File: config.mk
export PLATFORM = asap7
export DESIGN_NAME = muldiv_unit_flat
export DESIGN_NICKNAME = d
export VERILOG_FILES = /design/src/rtl/muldiv_pkg.sv /design/src/rtl/muldiv_if.sv /design/src/rtl/muldiv_addsub.sv /design/src/rtl/muldiv_unit.sv /design/src/flat_wrapper.sv
export SDC_FILE = /design/constraint.sdc
export NUM_CORES = 1
export LEC_CHECK = 0
export ABC_AREA = 0
export CAP_MARGIN = 20
export CORE_MARGIN = 2
export CORE_UTILIZATION = 45
export CORNER = BC
export DETAILED_ROUTE_END_ITERATION = 8
export DONT_BUFFER_PORTS = 1
export GPL_TIMING_DRIVEN = 0
export HOLD_SLACK_MARGIN = 12.0
export PLACE_DENSITY = 0.65
export SLEW_MARGIN = 40
export SYNTH_ARGS = -nofsm -noshare
export SYNTH_HDL_FRONTEND = slang
export SYNTH_SLANG_ARGS = --single-unit
File: constraint.sdc
# times in ps, capacitances in fF
create_clock -name clk -period 380 [get_ports clk]
set_input_delay 0 -clock clk [delete_from_list [all_inputs] [get_ports clk]]
set_output_delay 0 -clock clk [all_outputs]
set_load 3 [all_outputs]
File: src/rtl/muldiv_pkg.sv
// Shared encodings for the multiply/divide unit: op codes, FSM states, iteration count.
// Latency: n/a (types and constants only).
// Backpressure: n/a.
package muldiv_pkg;

    localparam int MULDIV_ITER = 32;

    localparam logic [1:0] OP_MULT  = 2'b00;
    localparam logic [1:0] OP_MULTU = 2'b01;
    localparam logic [1:0] OP_DIV   = 2'b10;
    localparam logic [1:0] OP_DIVU  = 2'b11;

    typedef enum logic [1:0] {
        IDLE = 2'd0,
        CALC = 2'd1,
        FIX  = 2'd2
    } state_t;

    // Magnitude of a two's-complement operand; unsigned ops pass straight through.
    // 0x80000000 maps to itself, which is the correct unsigned magnitude 2^31.
    function automatic logic [31:0] abs32(input logic [31:0] v, input logic sgn);
        return (sgn && v[31]) ? (~v + 32'd1) : v;
    endfunction

endpackage

File: src/rtl/muldiv_if.sv
// Execute-stage request/result bundle between the pipeline and the multiply/divide unit.
// Latency: n/a (wires only).
// Backpressure: the master must hold off start while busy is high.
interface muldiv_if #(
    parameter int DATA_W = 32
);
    logic              start;
    logic [1:0]        op;
    logic [DATA_W-1:0] a;
    logic [DATA_W-1:0] b;
    logic              hi_we;
    logic              lo_we;
    logic [DATA_W-1:0] wdata;
    logic              busy;
    logic              done;
    logic              div_by_zero;
    logic [DATA_W-1:0] hi;
    logic [DATA_W-1:0] lo;

    modport master (
        output start, op, a, b, hi_we, lo_we, wdata,
        input  busy, done, div_by_zero, hi, lo
    );

    modport slave (
        input  start, op, a, b, hi_we, lo_we, wdata,
        output busy, done, div_by_zero, hi, lo
    );
endinterface

File: src/rtl/muldiv_addsub.sv
// 33-bit adder/subtractor shared by the multiply accumulate and the divide trial subtract.
// Latency: combinational.
// Backpressure: none.
module muldiv_addsub (
    input  logic [32:0] x,
    input  logic [32:0] y,
    input  logic        sub,
    output logic [32:0] sum,
    output logic        cout
);
    logic [33:0] full;

    // Subtract is x + ~y + 1; carry-out high means no borrow (x >= y).
    assign full = {1'b0, x} + {1'b0, y ^ {33{sub}}} + {33'd0, sub};
    assign sum  = full[32:0];
    assign cout = full[33];
endmodule

File: src/rtl/muldiv_unit.sv
// Multiply/divide engine for mult/multu/div/divu owning HI/LO; divide hardware only with MULDIV_DIV_EN.
// Latency: 33 cycles start edge to done; divide-by-zero (or divide when compiled out) finishes in 1.
// Backpressure: none; start is dropped unless idle, the pipeline stalls on busy.
module muldiv_unit
    import muldiv_pkg::*;
#(
    parameter int DATA_W = 32
) (
    input  logic    clk,
    input  logic    rst_n,
    muldiv_if.slave bus
);

    localparam logic [4:0] LAST_ITER = 5'(MULDIV_ITER - 1);

    state_t              state;
    logic [4:0]          cnt;
    logic [DATA_W-1:0]   mcand;
    logic [2*DATA_W-1:0] prod;
    logic [2*DATA_W-1:0] prod_nxt;
    logic [2*DATA_W-1:0] prod_neg;
    logic                neg_lo;
    logic [DATA_W-1:0]   hi_q;
    logic [DATA_W-1:0]   lo_q;
    logic [DATA_W-1:0]   fix_hi;
    logic [DATA_W-1:0]   fix_lo;
    logic                done_q;
    logic                dbz_out;
    logic                sgn_op;

    logic [32:0]         as_x;
    logic [32:0]         as_y;
    logic [32:0]         as_sum;
    logic                as_sub;
    logic                as_cout;

`ifdef MULDIV_DIV_EN
    logic                is_div;
    logic                neg_hi;
    logic                dbz_q;
    logic [32:0]         div_shift;
`else
    logic                skip_wr;
    wire                 unused_cout = as_cout;
`endif

    assign sgn_op = ~bus.op[0];

    muldiv_addsub u_addsub (
        .x    (as_x),
        .y    (as_y),
        .sub  (as_sub),
        .sum  (as_sum),
        .cout (as_cout)
    );

    // Operand steering into the single add/sub: multiply adds the multiplicand when the
    // product LSB is set, divide always trial-subtracts the divisor from the shifted remainder.
    always_comb begin
`ifdef MULDIV_DIV_EN
        div_shift = {prod[63:32], prod[31]};
        as_sub    = is_div;
        as_x      = is_div ? div_shift : {1'b0, prod[63:32]};
        as_y      = {1'b0, (is_div || prod[0]) ? mcand : 32'd0};
`else
        as_sub    = 1'b0;
        as_x      = {1'b0, prod[63:32]};
        as_y      = {1'b0, prod[0] ? mcand : 32'd0};
`endif
    end

    always_comb begin
        prod_nxt = {as_sum, prod[31:1]};
`ifdef MULDIV_DIV_EN
        // A remainder needing bit 32 always exceeds the divisor, so 32 bits suffice on restore.
        if (is_div) begin
            if (as_cout) prod_nxt = {as_sum[31:0], prod[30:0], 1'b1};
            else         prod_nxt = {div_shift[31:0], prod[30:0], 1'b0};
        end
`endif
    end

    always_comb begin
        prod_neg = ~prod + 64'd1;
        fix_hi   = prod[63:32];
        fix_lo   = prod[31:0];
`ifdef MULDIV_DIV_EN
        if (is_div) begin
            if (neg_hi) fix_hi = ~prod[63:32] + 32'd1;
            if (neg_lo) fix_lo = ~prod[31:0] + 32'd1;
        end else if (neg_lo) begin
            {fix_hi, fix_lo} = prod_neg;
        end
`else
        if (neg_lo) {fix_hi, fix_lo} = prod_neg;
`endif
    end

    always_ff @(posedge clk) begin
        if (!rst_n) begin
            state   <= IDLE;
            cnt     <= '0;
            mcand   <= '0;
            prod    <= '0;
            neg_lo  <= 1'b0;
            hi_q    <= '0;
            lo_q    <= '0;
            done_q  <= 1'b0;
            dbz_out <= 1'b0;
`ifdef MULDIV_DIV_EN
            is_div  <= 1'b0;
            neg_hi  <= 1'b0;
            dbz_q   <= 1'b0;
`else
            skip_wr <= 1'b0;
`endif
        end else begin
            done_q  <= 1'b0;
            dbz_out <= 1'b0;
            case (state)
                IDLE: begin
                    if (bus.hi_we) hi_q <= bus.wdata;
                    if (bus.lo_we) lo_q <= bus.wdata;
                    if (bus.start) begin
                        cnt    <= '0;
                        neg_lo <= sgn_op & (bus.a[31] ^ bus.b[31]);
                        prod   <= {32'd0, abs32(bus.b, sgn_op)};
                        mcand  <= abs32(bus.a, sgn_op);
                        state  <= CALC;
`ifdef MULDIV_DIV_EN
                        is_div <= bus.op[1];
                        neg_hi <= sgn_op & bus.a[31];
                        dbz_q  <= 1'b0;
                        if (bus.op[1]) begin
                            prod  <= {32'd0, abs32(bus.a, sgn_op)};
                            mcand <= abs32(bus.b, sgn_op);
                            if (bus.b == '0) begin
                                // Pre-load the architectural divide-by-zero result; FIX copies it out.
                                prod   <= {bus.a, 32'hFFFF_FFFF};
                                neg_lo <= 1'b0;
                                neg_hi <= 1'b0;
                                dbz_q  <= 1'b1;
                                state  <= FIX;
                            end
                        end
`else
                        skip_wr <= bus.op[1];
                        if (bus.op[1]) state <= FIX;
`endif
                    end
                end
                CALC: begin
                    prod <= prod_nxt;
                    cnt  <= cnt + 5'd1;
                    if (cnt == LAST_ITER) state <= FIX;
                end
                FIX: begin
                    state  <= IDLE;
                    done_q <= 1'b1;
`ifdef MULDIV_DIV_EN
                    hi_q    <= fix_hi;
                    lo_q    <= fix_lo;
                    dbz_out <= dbz_q;
`else
                    if (!skip_wr) begin
                        hi_q <= fix_hi;
                        lo_q <= fix_lo;
                    end
`endif
                end
                default: state <= IDLE;
            endcase
        end
    end

    assign bus.busy        = (state != IDLE);
    assign bus.done        = done_q;
    assign bus.div_by_zero = dbz_out;
    assign bus.hi          = hi_q;
    assign bus.lo          = lo_q;

endmodule

File: src/flat_wrapper.sv
// flat-port wrapper written by rule: the top's interface ports become plain ports
module muldiv_unit_flat import muldiv_pkg::*;
#(
    parameter int DATA_W = 32
)
  (clk, rst_n, bus_start, bus_op, bus_a, bus_b, bus_hi_we, bus_lo_we, bus_wdata, bus_busy, bus_done, bus_div_by_zero, bus_hi, bus_lo);
  muldiv_if #(.DATA_W(DATA_W)) bus_i ();
  input  logic clk;
  input  logic rst_n;
  input wire logic [$bits(bus_i.start)-1:0] bus_start;
  input wire logic [$bits(bus_i.op)-1:0] bus_op;
  input wire logic [$bits(bus_i.a)-1:0] bus_a;
  input wire logic [$bits(bus_i.b)-1:0] bus_b;
  input wire logic [$bits(bus_i.hi_we)-1:0] bus_hi_we;
  input wire logic [$bits(bus_i.lo_we)-1:0] bus_lo_we;
  input wire logic [$bits(bus_i.wdata)-1:0] bus_wdata;
  output wire logic [$bits(bus_i.busy)-1:0] bus_busy;
  output wire logic [$bits(bus_i.done)-1:0] bus_done;
  output wire logic [$bits(bus_i.div_by_zero)-1:0] bus_div_by_zero;
  output wire logic [$bits(bus_i.hi)-1:0] bus_hi;
  output wire logic [$bits(bus_i.lo)-1:0] bus_lo;
  assign bus_i.start = bus_start;
  assign bus_i.op = bus_op;
  assign bus_i.a = bus_a;
  assign bus_i.b = bus_b;
  assign bus_i.hi_we = bus_hi_we;
  assign bus_i.lo_we = bus_lo_we;
  assign bus_i.wdata = bus_wdata;
  assign bus_busy = bus_i.busy;
  assign bus_done = bus_i.done;
  assign bus_div_by_zero = bus_i.div_by_zero;
  assign bus_hi = bus_i.hi;
  assign bus_lo = bus_i.lo;
  muldiv_unit #(.DATA_W(DATA_W)) u_core (.clk(clk), .rst_n(rst_n), .bus(bus_i));
endmodule
# After elaboration in Yosys (flattened, before gate mapping)
# Index checks and enable logic that the tools add are counted.
classes:
  bitwise: 6
  n_mux: 20
  eq_ne: 8
  addsub: 5
  reduce_logical: 11
ops:
  columns: ["op", "n"]
  rows:
  - ["32-bit two-way mux", 9]
  - ["32-bit one-hot mux with 2 select lines", 2]
  - ["64-bit one-hot mux with 2 select lines", 1]
  - ["32-bit by 1-bit adder with 32-bit output (second input constant)", 2]
  - ["64-bit by 1-bit adder with 64-bit output (second input constant)", 1]
  - ["64-bit two-way mux", 1]
  - ["32-bit inverter", 2]
  - ["64-bit inverter", 1]
  - ["32-bit by 32-bit adder with 33-bit output", 1]
  - ["5-bit one-hot mux with 2 select lines", 1]
  - ["2-bit != test (second input constant)", 4]
  - ["2-bit two-way mux", 3]
  - ["2-bit AND reduction", 3]
  - ["3-bit AND reduction", 2]
  - ["2-bit nonzero test", 3]
  - ["5-bit by 1-bit adder with 5-bit output (second input constant)", 1]
  - ["5-bit equality test (second input constant)", 1]
  - ["5-bit two-way mux", 1]
  - ["2-bit one-hot mux with 2 select lines", 1]
  - ["2-bit by 1-bit equality test with 1-bit output (second input constant)", 1]
  - ["2-bit equality test (second input constant)", 1]
  - ["1-bit logical AND", 2]
  - ["2-bit zero test", 1]
  - ["2-bit by 1-bit != test with 1-bit output (second input constant)", 1]
  - ["other kinds (4)", 4]
word_totals:
  wordCells: 59
  register_bits: 170
  out_inout_bits: 67
  inputBits: 103

# Logic depth before layout (Yosys ltp)
depth:
  word_depth: 5
  depth_mapped: 16
  depth_no_buf: 11

# Hierarchy
# From an unflattened synthesis, not the netlist that was laid out.
hier_totals:
  hier_cells: 1896
  area_unflattened_um2: 226.252
by_module_without_submodules:
  columns: ["mod", "area_each_um2", "cells_per_inst", "seq_area_each_um2", "n_inst"]
  rows:
  - ["muldiv_unit", 166.504, 1350, 49.572, 1]
  - ["muldiv_addsub", 59.749, 546, 0.000, 1]

# Least setup slack after synthesis
# Ideal clock, no wire load.
synth_path:
  kind: "register to register"
  from: "register u_core.prod[0]"
  to: "register u_core.prod[61]"
  t_required_ps: 364.6
  slack_ps: -11.4
  t_arrival_ps: 376.0
  period_less_slack_ps: 391.4
  setup_ps: 15.4
  stages_incl_launch_ff: 17
  path_cell_list: "DFFHQNx1 BUFx3 BUFx2 BUFx3 BUFx3 BUFx2 OR3x1 INVx1 FAx1 AO221x1 NOR2x1 OA211x2 OA21x2 AO21x1 AO21x1 XOR2x2 AO32x1"
synth_between:
  elab_chain_cells: 3
synth_rtl:
  columns: ["element", "line_no", "rtl"]
  rows:
  - ["start: declaration", "muldiv_unit.sv:19", "logic [2*DATA_W-1:0] prod;"]
  - ["start signal: assignment", "muldiv_unit.sv:127", "prod <= {32'd0, abs32(bus.b, sgn_op)};"]
  - ["start signal: assignment", "muldiv_unit.sv:153", "prod <= prod_nxt;"]
  - ["32-bit two-way mux", "muldiv_unit.sv:68", "as_y = {1'b0, prod[0] ? mcand : 32'd0};"]
  - ["32-bit by 32-bit adder with 33-bit output", "muldiv_addsub.sv:14", "assign full = {1'b0, x} + {1'b0, y ^ {33{sub}}} + {33'd0, sub};"]
  - ["64-bit one-hot mux with 2 select lines", "muldiv_unit.sv:120", "case (state)"]
# No other way between the ends.
# A chain may end at the register's enable or synchronous reset.

# Worst setup path after layout
# Same ends and word-level chain as after synthesis.

==> results.md <==
* H-tree Lvls at 4
* Worst-margin pin slew at 65.0 ps
* Clock Path Buffers at 2
* Share of layout cells above drive strength 1 at 0.579
* Final setup vio count at 0
* DP Wirelength at 4860 µm
* Clock-pin transition on the worst setup and hold timing paths at 13 ps
* Asr flop ratio synth at 0
* Crit Path Class: flop to flop
* GRT Residual Overflow at 0
* Post-DRT Antenna Nets at 0
* Starting Density at 0.456
* Status: completed
* Post-Syn Nets at 1737
* IO Port Bufs at 0
* Minimum clock period at 372 ps
* Vias in the first global route at 15700
* Slew Limit Headroom at 0.797
* ANT cells at 0
* F_max at 2.69 GHz
* Reg2Reg Depth at 14
* R2R Path Start: u_core.prod[0]
* P&R area growth vs syn at 26.0%
* DP Worst Slack at -45.1 ps
* RePlAce Congestion at 0.605
* Vias at 18500
* CP top delay family: compound AO/OA/AOI/OAI gates
* Sequential element share of the synthesized area at 0.250
* Final Cell Area at 250 µm²
* Critical path buffers and inverters at 4
* Sequential cell area at 49.6 µm²
* Layout Skew at 5.10 ps
* Power density over the cells at 9090 mW/mm²
* Setup crit end: u_core.prod[61]
* DRC Markers at 0
* Crit path cell chain: BUFx3 -> BUFx4f -> BUFx6f -> OR3x1 -> INVx1 -> FAx1 -> AO221x1 -> NOR2x1 -> OA211x2 -> OA21x2 -> AO21x1 -> AO21x1 -> XOR2x2 -> AO32x1
* CTS Buf Count at 17
* Max VDD drop at 5.00 mV
* Mapped Cells at 1633
* Area contributors post-synth: DFFHQNx1 25%, XNOR2x2 8.1%, AO21x1 7.9%
* TritonCTS clock tree: built
* Die area at 625 µm²
* Post-Synthesis Cell Area at 198 µm²
* Syn_area_per_cell at 0.121 µm²
* CTS sink count at 170
* Ys Warns at 1
* DRT iter0 DRCs at 409
* Vias per std cell at 7.74
* Pre-antenna DRT Iters at 4
* M4 wire len at 745 µm
* Worst Path Arrival at 430 ps
* Crit-path slowest cell: DFFHQNx1
* Post-synth cell types at 41
* Core Region at 434 µm²
* First-pass GRT wire length at 8880 µm
* Max-Cap Viols at 0
* Pin count of the biggest net entering global routing at 20
* Pleak at 171 nW
* Die X at 25.0 µm
* Final WS setup at 8.03 ps
* Flops & latches, synth at 170
* Crit path capture type: flop
* Critical path depth at 14
* GRT Util Overall at 0.114
* Worst-Skew Late Latency at 68 ps
* WL per Instance at 2.67 µm
* Setup crit start kind: flop
* FF-to-FF End: u_core.prod[61]
* Final Net Count at 2333
* Final count of pins violating max slew at 0
* CP Data Required Time at 438 ps
* Crit-path most repeated cell: AO21x1
* M3 routed WL at 3100 µm
* Crit. Startpoint: u_core.prod[0]
* Root Buffer Master: BUFx4
* Commonest non-fill, non-tap cell in the layout: BUFx2
* DRT M2 WL at 2250 µm
* # rows at 77
* Hold WC Path Type: input port to flop
* Slowest Stage Delay on Critical Path at 36 ps
* Critical Path Fanout Max at 19
* Hold Violations, Final at 0
* Die extent in y at 25.0 µm
* Post-synth top area cell: DFFHQNx1
* Synth top area share at 0.250
* Area taken by multi-input logic gates at 134 µm²
* Most frequent cells in the layout: 698 x BUFx2, 178 x AO21x1, 170 x DFFHQNx1, 123 x INVx1, 109 x OA21x2
* Worst hold slack at 13.3 ps
* Top_reg_cell synth: DFFHQNx1
* Top Ports at 170
* Total wire length at 6400 µm
* Crit share post-route at 0.979
* TNS Setup at 0 ps
* Worst R2R Setup Slack at 8 ps
* Area after DPL at 203 µm²
* Layout fillers at 2305
==> power breakdown <==
group / total [mW] / internal [mW] / switching [mW]
Combinational: 0.856 / 0.464 / 0.392
Sequential: 0.814 / 0.761 / 0.0529
Clock: 0.603 / 0.323 / 0.280
==> worst min path at each step <==
| stage | from | end | cells after the start |
|---|---|---|---|
| final | bus_a[17] | u_core.mcand[17] | 8 |
| after global routing | bus_wdata[22] | u_core.bus.hi[22] | 6 |
| after CTS | bus_wdata[1] | u_core.bus.lo[1] | 3 |
| after detailed placement | bus_a[30] | u_core.mcand[30] | 2 |
| after global placement | bus_a[30] | u_core.mcand[30] | 2 |
| after floorplan | bus_a[30] | u_core.mcand[30] | 2 |
==> timing repair <==
action,in CTS,in global routing
endpoints found under the hold margin,170,115
resized for setup,1,1
cloned,0,0
endpoints found under the setup margin,14,8
setup buffers,1,1
hold buffers,365,212
pin swaps,1,1
==> per-layer routing <==
layer | part of all wire | track usage | vias up
M1 | - | - | 7006
M2 | 0.35 | 0.253 | 9991
M3 | 0.48 | 0.229 | 1328
M4 | 0.12 | 0.0304 | 197
M5 | 0.047 | 0.0414 | 2
M6 | 0 | 0 | 0
M7 | 0 | 0 | -
==> worst reg2reg max path, delay by kind of cell (launching register included) <==
family / cells / stage delay (ps)
DFF: 1 / 36
adders and majority gates: 1 / 27
xor gates and xnor gates: 1 / 25
buffers and inverters: 4 / 101
and+or+nand+nor: 2 / 30
AOI/OAI and AO/OA: 6 / 146
==> cell usage after synthesis (23+ instances only) <==
cell and n:
OR2x2 45, AO21x1 178, AO32x1 31, NOR2x1 72, DFFHQNx1 170, OA222x2 23, XNOR2x2 100, AND2x2 104
OA211x2 90, OA21x2 109, AND3x1 80, NAND2x1 47, INVx1 123, XOR2x2 57, OR3x1 80, BUFx2 123
AND4x1 46
==> kinds of logic (layout without fill, tap and decap cells) <==
logic type                 Yosys count  count (layout)  share of synthesized area
AOI/OAI and AO/OA                  539             539                      0.308
xor gates and xnor gates           161             161                      0.131
adders and majority gates           12              12                    0.00831
buffers and inverters              251             858                     0.0747
DFF                                170             170                      0.250
other                                1               1                   0.000221
and+or+nand+nor                    499             499                      0.228
==> registers in the layout, indices dropped and copies added, names as in the netlist <==
name and cells:
u_core.mcand 32, u_core.state 2, u_core.bus.done 1, u_core.bus.lo 32
u_core.bus.hi 32, u_core.cnt 5, u_core.neg_lo 1, u_core.skip_wr 1
u_core.prod 64
==> stage by stage <==
stage                      util  std cells  power [mW]
after floorplan               -       1633        1.39
after global placement    0.467       1787        1.46
after detailed placement  0.467       1787        1.47
after CTS                 0.539       2181        2.20
after global routing      0.575       2394        2.32
final                     0.575       2394        2.27
==> area by class of cell <==
cell class	instances	share of cell area
tie cells	1	0.000175
clock inverters	9	0.00303
flip-flops and latches	170	0.198
well taps	154	0.0180
clock buffers	21	0.0167
repair buffers	579	0.169
plain buffers	126	0.0375
inverters	123	0.0215
multi-input cells	1211	0.536
Note: power is estimated with default switching activity, not from simulation.
